$ cat src/rtl/seq_detector_param.sv
// seq_detector_param: parametrised Moore serial-pattern detector.
// A PAT_W-bit history shift register plus a fill counter form the detector
// state. Detection can be overlapping or non-overlapping (chosen at run time).
// Only cycles with enable=1 take a sample. A saturating counter tallies the
// matches and can be cleared synchronously. Every output is a flop.
module seq_detector_param #(
    parameter int               PAT_W   = 4,
    parameter logic [PAT_W-1:0] PATTERN = 4'b1011,
    parameter int               CNT_W   = 8
) (
    input  logic             clock,
    input  logic             reset_n,
    input  logic             enable,
    input  logic             sequence_in,
    input  logic             overlap_mode,
    input  logic             clear_count,
    output logic             detector_out,
    output logic [CNT_W-1:0] match_count,
    output logic [4:0]       fill_level
);

    // fill_level is 5 bits wide, so it can hold any PAT_W from 2 to 16.
    localparam logic [4:0]       FILL_MAX = 5'(PAT_W);
    localparam logic [CNT_W-1:0] CNT_MAX  = {CNT_W{1'b1}};

    // Classify the fill counter. Encodings above PAT_W are illegal.
    // An illegal encoding is sent back to the reset state.
    typedef enum logic [1:0] {
        ST_EMPTY   = 2'd0,
        ST_PARTIAL = 2'd1,
        ST_FULL    = 2'd2,
        ST_ILLEGAL = 2'd3
    } fill_state_t;

    // Add one to the counter, but hold it at the all-ones value (no wrap).
    function automatic logic [CNT_W-1:0] sat_inc(input logic [CNT_W-1:0] value);
        logic [CNT_W-1:0] result;
        if (value == CNT_MAX) begin
            result = CNT_MAX;
        end else begin
            result = value + {{(CNT_W-1){1'b0}}, 1'b1};
        end
        return result;
    endfunction

    // Add one to the fill counter, but never go above the pattern length.
    function automatic logic [4:0] fill_advance(input logic [4:0] value);
        logic [4:0] result;
        if (value >= FILL_MAX) begin
            result = FILL_MAX;
        end else begin
            result = value + 5'd1;
        end
        return result;
    endfunction

    logic [PAT_W-1:0] hist_r;
    logic [4:0]       fill_r;
    logic             det_r;
    logic [CNT_W-1:0] cnt_r;

    logic [PAT_W-1:0] hist_s;
    logic [PAT_W-1:0] hist_shift_s;
    logic [4:0]       fill_s;
    logic [4:0]       fill_inc_s;
    logic             hit_s;
    logic             det_s;
    logic [CNT_W-1:0] cnt_s;
    fill_state_t      fill_state_s;

    // Shift the history and advance the fill counter as if this cycle takes a sample.
    always_comb begin
        hist_shift_s = {hist_r[PAT_W-2:0], sequence_in};
        fill_inc_s   = fill_advance(fill_r);
    end

    // Decode the fill counter into a detector state class.
    always_comb begin
        fill_state_s = ST_ILLEGAL;
        if (fill_r == 5'd0) begin
            fill_state_s = ST_EMPTY;
        end else if (fill_r < FILL_MAX) begin
            fill_state_s = ST_PARTIAL;
        end else if (fill_r == FILL_MAX) begin
            fill_state_s = ST_FULL;
        end else begin
            fill_state_s = ST_ILLEGAL;
        end
    end

    // Work out the next state, the match flag and the counter update.
    always_comb begin
        hist_s = hist_r;
        fill_s = fill_r;
        hit_s  = 1'b0;
        det_s  = 1'b0;
        cnt_s  = cnt_r;

        case (fill_state_s)
            ST_EMPTY, ST_PARTIAL, ST_FULL: begin
                if (enable) begin
                    hist_s = hist_shift_s;
                    hit_s  = (fill_inc_s == FILL_MAX) && (hist_shift_s == PATTERN);
                    // Non-overlap mode needs PAT_W fresh bits after a hit.
                    // Restarting the fill count makes the old history bits ignored.
                    if (hit_s && !overlap_mode) begin
                        fill_s = 5'd0;
                    end else begin
                        fill_s = fill_inc_s;
                    end
                end else begin
                    hist_s = hist_r;
                    fill_s = fill_r;
                end
            end
            default: begin
                hist_s = {PAT_W{1'b0}};
                fill_s = 5'd0;
            end
        endcase

        det_s = hit_s;

        // If clear and a hit come together, the clear wins and the hit is dropped.
        if (clear_count) begin
            cnt_s = {CNT_W{1'b0}};
        end else if (hit_s) begin
            cnt_s = sat_inc(cnt_r);
        end else begin
            cnt_s = cnt_r;
        end
    end

    // Register the state, the flag and the counter. Reset is asynchronous.
    always_ff @(posedge clock or negedge reset_n) begin
        if (!reset_n) begin
            hist_r <= {PAT_W{1'b0}};
            fill_r <= 5'd0;
            det_r  <= 1'b0;
            cnt_r  <= {CNT_W{1'b0}};
        end else begin
            hist_r <= hist_s;
            fill_r <= fill_s;
            det_r  <= det_s;
            cnt_r  <= cnt_s;
        end
    end

    // Drive the outputs straight from flops, so no path runs from inputs to outputs.
    always_comb begin
        detector_out = det_r;
        match_count  = cnt_r;
        fill_level   = fill_r;
    end

endmodule

$ cat config.mk
export PLATFORM = ihp-sg13g2
export DESIGN_NAME = seq_detector_param
export DESIGN_NICKNAME = d
export VERILOG_FILES = /design/src/rtl/seq_detector_param.sv
export SDC_FILE = /design/constraint.sdc
export NUM_CORES = 1
export LEC_CHECK = 0
export ABC_AREA = 1
export BUFFER_PORTS_ARGS = -buffer_cell sg13g2_buf_4
export CAP_MARGIN = 10
export CORE_AREA = 20 20 83 86
export DETAILED_ROUTE_END_ITERATION = 6
export DIE_AREA = 0 0 103 106
export HOLD_SLACK_MARGIN = 0.12
export REMOVE_ABC_BUFFERS = 1
export SYNTH_ARGS = -nofsm -noshare
export SYNTH_HDL_FRONTEND = slang
export SYNTH_SLANG_ARGS = --single-unit
$ cat constraint.sdc
create_clock -name clock -period 2.8 [get_ports clock]
set_input_delay 0.28 -clock clock [delete_from_list [all_inputs] [get_ports clock]]
set_output_delay 0.28 -clock clock [all_outputs]
set_load 0.05 [all_outputs]
==> summary.md, run 1 <==
| Metric | Value |
|---|---|
| Outcome | completed |
| Largest delay share family, worst path | simple AND/OR/NAND/NOR gates |
| CP peak stage delay | 0.25 ns |
| Slew Viols, Final | 0 |
| Min-Delay Path Depth | 2 |
| Number of H-tree levels | 2 |
| Post-layout minimum cycle time | 1.055 ns |
| PortBufs | 17 |
| Via-to-Cell Ratio | 5.246 |
| CP Cell Sequence | nand2_2 > nor2_2 > nand3_1 > nor2_2 > nand2b_2 > nand2_1 > nand2_1 > nand2_1 |
| Core footprint | 0.003774 mm^2 |
| Largest net degree at the start of global routing | 9 |
| Pins over their fanout limit | 0 |
| CP Capture Type | register |
| Util after Layout | 45.77% |
| Antenna diode count | 0 |
| WS Path Type | reg -> reg |
| Worst path required time | 2.87 ns |
| Synth Cell Area | 0.001430 mm^2 |
| Num Clock Sinks | 15 |
| Synth area leaders | dfrbpq_1 51%, nand2_1 17%, inv_1 4.6% |
| Post-CTS setup buffers | 0 |
| Max Cap Viol | 0 |
| Syn. warnings | 1 |
| N_taps | 0 |
| Setup violations, final | 0 |
| Lkg Pwr | 135.5 nW |
| Via count | 640 |
| Top cell type's share of synthesized area | 51.40% |
| CP max FO | 5 |
| Routed wire length per instance | 19.98 um |
| Slowest CP cell | dfrbpq_1 |
| Non-filler cells in the finished layout | 122 |
| Count of different cell masters after synthesis | 20 |
| Worst hold-check path type | in -> reg |
| Count leader, synth | nand2_1 |
| Synth top cells by count | 33 x nand2_1, 15 x dfrbpq_1, 12 x inv_1 |
| Peak supply drop | 5.738 mV |
| CP startpoint | match_count[0] |
| Reg2reg setup slack | 1.74 ns |
| Layout cell share with drive strength beyond 1 | 26.23% |
| Syn-to-layout area delta | 20.81% |
| Ys flop type | dfrbpq_1 |
| CTS tree | built |
| Number of antenna violations at the first check in global routing | 0 |
| Min-delay src | clear_count |
| Root Buffer | buf_2 |
| Num CTS Buffers | 5 |
| Hold WS | 0.2280 ns |
| Vias in the first global route | 676 |
| Cell mode on critical path | nand2_1 |
| Yosys reg bits | 15 |
| Total gr overflow | 0 |
| Final hold vios | 0 |
| Cts repair resizes | 0 |
| Clk_skew | 0.004330 ns |
| Period utilisation layout | 37.69% |
| Die Width | 103 um |
| Post-DP HPWL | 1906 um |
| WL Metal2 | 1333 um |
| Skew-Pair Late Insertion Delay | 0.19 ns |
| All-layer global routing usage | 3.468% |
| Synthesized instance count | 99 |
| Routed Antenna Nets | 0 |
| Seq/Total Area, Yosys | 51.40% |
| Fmax | 947.7 MHz |
| Cells after DPL | 116 |
| Unrepaired setup endpoints after global routing | no |
| Max clock buf depth | 2 |
| CP Buf/Inv Count | 0 |
| Synth area leader | dfrbpq_1 |
| Drt initial violations | 42 |
| Die area | 0.01092 mm^2 |
| FF-to-FF End | match_count[0] |
| Metal4 wire len | 4 um |
| DRT Pass-1 Iters | 4 |
| TNS Setup | 0 ns |
| DRC violations left | 0 |
| Core Rows | 16 |
| Metal3 wire len | 1100 um |
| Routed wire length | 2438 um |
| Chip Height | 106 um |
| Max-slew headroom | 90.73% |
| Crit path arrival time | 1.12 ns |
| I/O Pins | 20 |
| CTS Hold Bufs | 0 |
| Worst R2R Start | match_count[0] |
| First-pass GRT wire length | 3967 um |
| Syn avg cell area | 14.44 um^2 |
| Fill count | 235 |
| Initial Util | 37.88% |
| CTS clk-pin slew, worst paths | 0.05 ns |
| Hold worst-path end | match_count[7] |
| Pwr dens | 321.9 mW/mm^2 |
| Fin nets | 129 |
| RePlAce Congestion | 0.4879 |
| Worst Reg-to-Reg Cells | 8 |
| CP startpoint kind | register |
| Worst-margin pin slew | 0.2324 ns |
==> where the power goes <==
group           total, W  switching [W]  internal [W]
clock          0.0000857      0.0000493     0.0000363
combinational   0.000119      0.0000752     0.0000435
sequential      0.000352      0.0000176      0.000334
total           0.000556       0.000142      0.000414
==> kinds of logic after synthesis <==
family          share of synthesized area, %
compound gates                         5.964
buf+inv                                6.091
flops                                  51.40
simple gates                           31.98
other cells                           0.5076
xor+xnor                               4.061
==> registers in the layout, indices dropped and copies added, names as in the netlist <==
register,count
fill_level,3
match_count,8
detector_out,1
hist_r,3
==> cell type report <==
class | instances | area, um^2 | share of cell area (%)
clock buffer | 5 | 45.36 | 2.626
sequential | 15 | 734.8 | 42.54
clock inverter | 1 | 5.443 | 0.3151
tie | 2 | 14.52 | 0.8403
inverter | 13 | 72.58 | 4.202
timing repair buffer | 18 | 254.0 | 14.71
multi-input combinational | 68 | 600.6 | 34.77
==> worst max-delay path by stage <==
stage / to / cells past startpoint / slack (ns)
2_1_floorplan: match_count[6] / 7 / 1.71
3_3_place_gp: match_count[6] / 8 / 1.76
3_5_place_dp: match_count[5] / 7 / 1.74
4_1_cts: match_count[0] / 8 / 1.74
5_1_grt: match_count[0] / 8 / 1.64
6_report: match_count[0] / 8 / 1.74
==> metal layers <==
metal	share of wire [%]	up-vias	global-route usage, %
Metal1	-	358	-
Metal2	55	278	8.736
Metal3	45	4	5.596
Metal4	0.16	0	0
Metal5	0	-	0
==> metrics by stage <==
step / instance area (um^2) / worst slack (ns) / total power [W]
after floorplan: 1422 / 1.711 / 0.0004320
after global placement: 1677 / 1.763 / 0.0004733
after detailed placement: 1677 / 1.737 / 0.0004756
after CTS: 1727 / 1.745 / 0.0005596
after global routing: 1727 / 1.645 / 0.0005816
final: 1727 / 1.745 / 0.0005560
==> worst register-to-register path, stage delays in order (launching register included) <==
cell	delay (ns)
dfrbpq_1	0.25
nand2_2	0.09
nor2_2	0.09
nand3_1	0.14
nor2_2	0.12
nand2b_2	0.10
nand2_1	0.05
nand2_1	0.06
nand2_1	0.04
==> placed cells by master, fill, tap and decap left out, drive strengths merged <==
| cell type | netlist | routed |
|---|---|---|
| nand2 | 36 | 36 |
| buf | 2 | 23 |
| dfrbpq | 15 | 15 |
| inv | 13 | 14 |
| nor2 | 8 | 8 |
| o21ai | 6 | 6 |
| nand3 | 4 | 4 |
| nor3 | 3 | 3 |
| xnor2 | 3 | 3 |
| a21oi | 2 | 2 |
| tielo | 1 | 2 |
| nand2b | 2 | 2 |
| nand3b | 1 | 1 |
| a21o | 1 | 1 |
| nor2b | 1 | 1 |
| xor2 | 1 | 1 |
Note: power is estimated with default switching activity, not from simulation.
==> run 2: changes to the inputs <==
--- a/config.mk
+++ b/config.mk
@@ -5,7 +5,7 @@
 export SDC_FILE = /design/constraint.sdc
 export NUM_CORES = 1
 export LEC_CHECK = 0
-export ABC_AREA = 1
+export ABC_AREA = 0
 export BUFFER_PORTS_ARGS = -buffer_cell sg13g2_buf_4
 export CAP_MARGIN = 10
 export CORE_AREA = 20 20 83 86
==> constraint.sdc (replaced) <==
create_clock -name clock -period 0.9 [get_ports clock]
set_input_delay 0.09 -clock clock [delete_from_list [all_inputs] [get_ports clock]]
set_output_delay 0.09 -clock clock [all_outputs]
set_load 0.05 [all_outputs]
==> run 2 against run 1 <==
The run now ends with setup timing unresolved. Global-route usage rose by 1.1 points. Cell area is 25% higher. Routed wire length increased by 33%. Largest cell class unchanged. Highest routed layer is now Metal5.
==> summary.md, run 2 <==
| Metric | Value |
|---|---|
| Util after Layout | 57.40% (+12 points) |
| CTS tree | built |
| Psw | 0.0006028 W (+320%) |
| Clk pwr share | 12.0% (-3.4 points) |
| Pins over their fanout limit | 0 (unchanged) |
| Min-Delay Path Depth | 3 (+1) |
| Synth area leaders | dfrbpq_1 48%, nor3_1 4.8%, a221oi_1 3.8% |
| Pwr dens | 998.3 mW/mm^2 (+210%) |
| Lkg Pwr | 112.3 nW (-17%) |
| Failing checks | setup timing |
| Drt initial violations | 82 (+95%) |
| DRT Pass-1 Iters | 4 (unchanged) |
| Skew-Pair Late Insertion Delay | 0.18 ns (about the same) |
| CP peak stage delay | 0.19 ns (-0.06 ns) |
| RePlAce Congestion | 0.4985 (+2.2%) |
| Ys flop type | dfrbpq_1 |
| Unrepaired setup endpoints after global routing | yes |
| Synth top cells by count | 15 x dfrbpq_1, 8 x inv_1, 8 x nor3_1 |
| Synth area leader | dfrbpq_1 |
| CTS clk-pin slew, worst paths | 0.05 ns (about the same) |
| Outcome | complete, but fails checks |
| Clk_skew | 0.005639 ns (+0.001309 ns) |
| Seq/Total Area, Yosys | 48.45% (-2.9 points) |
| Worst Reg-to-Reg Cells | 5 (-3) |
| Synth Cell Area | 0.001517 mm^2 (+6.1%) |
| Largest net degree at the start of global routing | 8 (-1) |
| Die Width | 103 um (unchanged) |
| Worst hold-check path type | in -> reg |
| First-pass GRT wire length | 5292 um (+33%) |
| Share of power burned in registers | 52.9% (-10 points) |
| Initial Util | 40.19% (+2.3 points) |
| Slew Viols, Final | 0 (unchanged) |
| Post-layout minimum cycle time | 0.9464 ns (-0.1088 ns) |
| WS Path Type | reg -> reg |
| Max Cap Viol | 0 (unchanged) |
| Core Rows | 16 (unchanged) |
| Count leader, synth | dfrbpq_1 |
| Num Clock Sinks | 15 (unchanged) |
| Setup violations, final | 5 (+5) |
| Most common cell after layout, fill and taps aside | buf_1 |
| CP Depth | 5 (-3) |
| Period utilisation layout | 105.2% (+67 points) |
| Top cell type's share of synthesized area | 48.45% (-2.9 points) |
| Number of antenna violations at the first check in global routing | 0 (unchanged) |
| Routed wire length per instance | 21.14 um (+5.8%) |
| All-layer global routing usage | 4.528% (+1.1 points) |
| Syn avg cell area | 16.67 um^2 (+15%) |
| Largest delay share family, worst path | simple AND/OR/NAND/NOR gates |
| WL Metal2 | 1692 um (+27%) |
| Via count | 864 (+35%) |
| CP Capture Type | register |
| Post-DP HPWL | 2483 um (+30%) |
| Switching part of the total | 27.87% (+2.3 points) |
| CP Cell Sequence | nand2b_2 > nor3_2 > buf_1 > nand4_1 > a221oi_1 |
| CP startpoint kind | register |
| Metal3 wire len | 1447 um (+32%) |
| Number of H-tree levels | 2 (unchanged) |
| Core footprint | 0.003774 mm^2 (unchanged) |
| Syn. warnings | 1 (unchanged) |
| Final hold vios | 0 (unchanged) |
| Antenna diode count | 0 (unchanged) |
| N_taps | 0 (unchanged) |
| Internal power | 0.001560 W (+280%) |
| Routed wire length | 3235 um (+33%) |
| Synthesized instance count | 91 (-8.1%) |
| CP max FO | 5 (unchanged) |
| Worst path required time | 0.94 ns (-1.93 ns) |
| I/O Pins | 20 (unchanged) |
| Final worst setup slack | -0.04639 ns (-1.791 ns) |
| Routed Antenna Nets | 0 (unchanged) |
| Worst-margin pin slew | 0.2055 ns (-0.02689 ns) |
| Layout cell share with drive strength beyond 1 | 29.41% (+3.2 points) |
| Vias in the first global route | 855 (+26%) |
| Max clock buf depth | 2 (unchanged) |
| Syn-to-layout area delta | 42.82% |
| Yosys reg bits | 15 (unchanged) |
| Via-to-Cell Ratio | 5.647 (+7.6%) |
| Compound-gate portion of the synthesized area | 9.567% (+3.6 points) |
| Largest family of logic cells by synthesized area | simple AND/OR/NAND/NOR gates |
| Num CTS Buffers | 5 (unchanged) |
| Post-Place Worst Slack | -0.03978 ns (-1.777 ns) |
| PortBufs | 17 (unchanged) |
| Die area | 0.01092 mm^2 (unchanged) |
| Chip Height | 106 um (unchanged) |
| Root Buffer | buf_2 |
| Simple-gate portion of the synthesized area | 29.31% (-2.7 points) |
| Combinational power share | 35.1% (+14 points) |
| Post-synthesis mux area share | 4.904% (+4.9 points) |
| XOR/XNOR Fraction of Synth Area | 1.914% (-2.1 points) |
| Total gr overflow | 0 (unchanged) |
| Hold WS | 0.1775 ns (-0.05048 ns) |
| DRC violations left | 0 (unchanged) |
| Fmax | 1057 MHz (+12%) |
| Max-slew headroom | 91.81% (+1.1 points) |
| Metal4 wire len | 73 um (+1700%) |
| Crit path arrival time | 0.99 ns (-0.13 ns) |
| Number of flip-flops under the largest register name | 8 (unchanged) |
| Fin nets | 160 (+24%) |
| Slowest CP cell | dfrbpq_2 |
| Count of different cell masters after synthesis | 29 (+45%) |
| CP Buf/Inv Count | 1 (+1) |
| Commonest non-fill, non-tap cells in the layout | 36 x buf_1, 17 x buf_4, 9 x inv_1, 9 x dfrbpq_2, 7 x buf_2 |
| Peak supply drop | 7.719 mV (+35%) |
==> run 2: changes by cell type after synthesis, moves of 4 or more <==
| cell | change |
|---|---|
| and2_1 | +4 |
| nand2_1 | -29 |
| nor2_2 | -4 |
| a221oi_1 | +4 |
| nor3_1 | +5 |
| inv_1 | -4 |
==> run 2: final cells by class <==
cell class                      count  area [um^2]
Multi-Input combinational cell     64        723.9
Tie cell                            2        14.52
Timing Repair Buffer               58        582.4
Sequential cell                    15        751.2
Inverter                            8        43.55
Clock buffer                        5        45.36
Clock inverter                      1        5.443
Fill cell                         212         1608
==> run 2: metal layers <==
metal / track usage [%] / part of all wire [%] / vias to the layer above
Metal1: - / - / 460
Metal2: 11.68 / 52 / 378
Metal3: 7.077 / 45 / 24
Metal4: 0.04598 / 2.3 / 2
Metal5: 0 / 0.68 / -
==> run 2: power by group through the flow <==
| stage | Combinational, W | Clock [W] | Sequential (W) |
|---|---|---|---|
| global route | 0.000830 | 0.000299 | 0.00115 |
| global placement | 0.000610 | 0 | 0.00113 |
| detailed placement | 0.000621 | 0 | 0.00113 |
| finish | 0.000760 | 0.000260 | 0.00114 |
| CTS | 0.000703 | 0.000266 | 0.00112 |
| floorplan | 0.000258 | 0 | 0.00126 |
==> run 2: logic make-up after synthesis <==
family                 count (synthesis)
AO/OA/AOI/OAI                         13
XOR/XNOR                               2
buffers and inverters                 11
flip-flops                            15
multiplexers                           4
other                                  1
AND/OR/NAND/NOR                       45
==> run 2: stage by stage <==
step	instances	power (W)	area, um^2	TNS, ns
final	153	0.002163	2166	-0.08783
after detailed placement	132	0.001752	1923	-0.09420
after floorplan	89	0.001519	1486	-1.118
after CTS	146	0.002093	2081	-0.1241
after global placement	132	0.001739	1923	0
after global routing	153	0.002281	2166	-0.5416
==> run 2: worst reg2reg max path: stages (launching register included) <==
cell and delay [ns]:
dfrbpq_2 0.19, nand2b_2 0.14, nor3_2 0.13, buf_1 0.11, nand4_1 0.11, a221oi_1 0.13
==> run 2: worst paths after layout <==
check                            endpoint  slack [ns]          start
hold / removal                  hist_r[0]        0.18    sequence_in
min in group asynchronous       hist_r[0]        0.46        reset_n
setup reg to reg           match_count[5]       -0.05      hist_r[1]
max in group asynchronous  match_count[6]        0.23        reset_n
hold reg to reg             fill_level[2]        0.39  fill_level[2]
setup / recovery           match_count[5]       -0.05      hist_r[1]
==> run 2: timing repair <==
action | 4_1_cts | 5_1_grt
endpoints found under the setup margin | 7 | 9
hold buffers | 2 | 0
pin swaps | 10 | 8
endpoints found under the hold margin | 7 | 0
gates resized for setup | 4 | 12
setup buffers | 6 | 8
==> run 3: changes to the inputs <==
--- a/config.mk
+++ b/config.mk
@@ -6,7 +6,7 @@
 export NUM_CORES = 1
 export LEC_CHECK = 0
 export ABC_AREA = 0
-export BUFFER_PORTS_ARGS = -buffer_cell sg13g2_buf_4
+export BUFFER_PORTS_ARGS = -buffer_cell sg13g2_buf_2
 export CAP_MARGIN = 10
 export CORE_AREA = 20 20 83 86
 export DETAILED_ROUTE_END_ITERATION = 6
==> run 3 against run 2 <==
The run still ends with setup timing unresolved. Critical path type unchanged. Total power is 2.2% lower. Via count is 2.4% higher. First-iteration DRC count is 34% lower. Cell area is 2.3% lower. Largest cell class unchanged. Final cell count is 2.0% higher.
==> summary.md, run 3 (synthesis gave the netlist of run 2 again) <==
| Metric | Value |
|---|---|
| Outcome | complete, but fails checks |
| Failing checks | setup timing |
| Pwr dens | 999.5 mW/mm^2 (+0.13%) |
| Vias in the first global route | 864 (+1.1%) |
| Crit path arrival time | 1.02 ns (+0.03 ns) |
| Clk_skew | 0.007079 ns (+0.001440 ns) |
| Slew Viols, Final | 0 (unchanged) |
| Worst hold-check path type | in -> async |
| Setup violations, final | 5 (unchanged) |
| Initial Util | 40.19% (unchanged) |
| Die Width | 103 um (unchanged) |
| Post-DP Area | 0.001836 mm^2 (-4.5%) |
| CP max FO | 4 (-1) |
| Peak supply drop | 9.491 mV (+23%) |
| Num CTS Buffers | 5 (unchanged) |
| Non-filler cells in the finished layout | 156 (+2.0%) |
| Num Clock Sinks | 15 (unchanged) |
| Chip Height | 106 um (unchanged) |
| CP Cell Sequence | nand3_1 > buf_1 > or3_1 > buf_2 > nor3_2 > nor4_1 |
| Die area | 0.01092 mm^2 (unchanged) |
| Routed wire length per instance | 21.37 um (+1.1%) |
| I/O Pins | 20 (unchanged) |
| Fin nets | 163 (+1.9%) |
| TNS Setup | -0.1631 ns (-0.07527 ns) |
| Via-to-Cell Ratio | 5.673 (+0.46%) |
| Pins over their fanout limit | 0 (unchanged) |
| Core footprint | 0.003774 mm^2 (unchanged) |
| Max-slew headroom | 93.32% (+1.5 points) |
| Most common cell after layout, fill and taps aside | buf_1 |
| Via count | 885 (+2.4%) |
| N_taps | 0 (unchanged) |
| Core Rows | 16 (unchanged) |
| Largest delay share family, worst path | simple AND/OR/NAND/NOR gates |
| Root Buffer | buf_2 |
| First-pass GRT wire length | 5155 um (-2.6%) |
| Routed wire length | 3334 um (+3.1%) |
| Number of flip-flops under the largest register name | 8 (unchanged) |
| Final hold vios | 0 (unchanged) |
| Largest net degree at the start of global routing | 8 (unchanged) |
| Max Cap Viol | 0 (unchanged) |
| Skew-Pair Late Insertion Delay | 0.18 ns (about the same) |
| WS Path Type | reg -> reg |
| Post-layout minimum cycle time | 0.9528 ns (+0.006437 ns) |
| Commonest non-fill, non-tap cells in the layout | 37 x buf_1, 26 x buf_2, 9 x inv_1, 9 x dfrbpq_1, 6 x dfrbpq_2 |
| Number of antenna violations at the first check in global routing | 0 (unchanged) |
| All-layer global routing usage | 4.383% (-0.14 points) |
| PortBufs | 17 (unchanged) |
| Drt initial violations | 54 (-34%) |
| Post-DP HPWL | 2473 um (-0.41%) |
| Routed Antenna Nets | 0 (unchanged) |
| Lkg Pwr | 112.9 nW (+0.56%) |
| Fmax | 1050 MHz (-0.68%) |
| Util after Layout | 56.06% (-1.3 points) |
| DRC violations left | 0 (unchanged) |
| Antenna diode count | 0 (unchanged) |
| CTS tree | built |
| Total gr overflow | 0 (unchanged) |
| Period utilisation layout | 105.9% (+0.72 points) |
| CP peak stage delay | 0.21 ns (+0.02 ns) |
| Cells after DPL | 133 (+0.76%) |
| CP Buf/Inv Count | 2 (+1) |
| Max clock buf depth | 2 (unchanged) |
| CP startpoint kind | register |
| Worst path required time | 0.97 ns (+0.03 ns) |
| Worst-margin pin slew | 0.1675 ns (-0.03802 ns) |
| Post-route cell area | 0.002116 mm^2 (-2.3%) |
| CTS clk-pin slew, worst paths | 0.05 ns (about the same) |
| Reg2reg setup slack | -0.05 ns (about the same) |
| RePlAce Congestion | 0.4881 (-2.1%) |
| Unrepaired setup endpoints after global routing | yes |
| Number of H-tree levels | 2 (unchanged) |
| DRT Pass-1 Iters | 4 (unchanged) |
| Layout cell share with drive strength beyond 1 | 29.49% (+0.075 points) |
| Final worst setup slack | -0.05282 ns (-0.006437 ns) |
| CP Capture Type | register |
| Slowest CP cell | dfrbpq_2 |
| Syn-to-layout area delta | 39.47% |
## run 3: changes by cell type in the layout (fill, tap and decap cells not counted), sizes merged
cell / change
buf: +4
dlygate4sd3: -1
## run 3: final timing paths
check,from,end,cells after the start
setup / recovery,match_count[0],match_count[1],6
max in group asynchronous,reset_n,hist_r[1],2
hold reg to reg,match_count[7],match_count[7],3
setup reg to reg,match_count[0],match_count[1],6
hold / removal,reset_n,match_count[1],1
min in group clock,overlap_mode,fill_level[2],3
## run 3: power breakdown
group	internal, W	switching (W)	total [W]
clock	0.000113	0.000146	0.000259
sequential	0.00108	0.0000602	0.00114
combinational	0.000320	0.000397	0.000717
total	0.00151	0.000603	0.00211
## run 3: routing by layer
layer | up-vias | GRT usage [%] | wire length, um
Metal1 | 464 | - | -
Metal2 | 389 | 11.54 | 1772
Metal3 | 32 | 6.715 | 1422
Metal4 | 0 | 0 | 139
Metal5 | - | 0 | 0
## run 3: stage by stage
step | hold WS [ns] | setup WS (ns) | total power (W)
2_1_floorplan | 0.1458 | -0.2237 | 0.001519
3_3_place_gp | 0.2547 | 0.007460 | 0.001707
3_5_place_dp | 0.2595 | -0.04675 | 0.001720
4_1_cts | 0.1353 | -0.03166 | 0.002080
5_1_grt | 0.1227 | -0.09345 | 0.002224
6_report | 0.1416 | -0.05282 | 0.002115
## run 3: final cells by class
type,instances,area [um^2]
Clock buffer,5,45.36
Timing Repair Buffer,61,522.5
Fill cell,222,1658
Inverter,8,43.55
Multi-Input combinational cell,64,738.5
Sequential cell,15,745.7
Clock inverter,1,5.443
Tie cell,2,14.52
## run 3: worst register-to-register path: cells and delay by family (launching register included)
| family | cells | stage delay (ns) |
|---|---|---|
| AND/OR/NAND/NOR | 4 | 0.43 |
| buffers and inverters | 2 | 0.20 |
| flip-flops | 1 | 0.21 |
## run 3: timing repair
| action | CTS | global route |
|---|---|---|
| endpoints found under the setup margin | 7 | 9 |
| hold endpoints to repair | 4 | 0 |
| setup buffers | 8 | 8 |
| resized for setup | 8 | 10 |
| pin swaps | 13 | 11 |
| hold buffers | 1 | 0 |
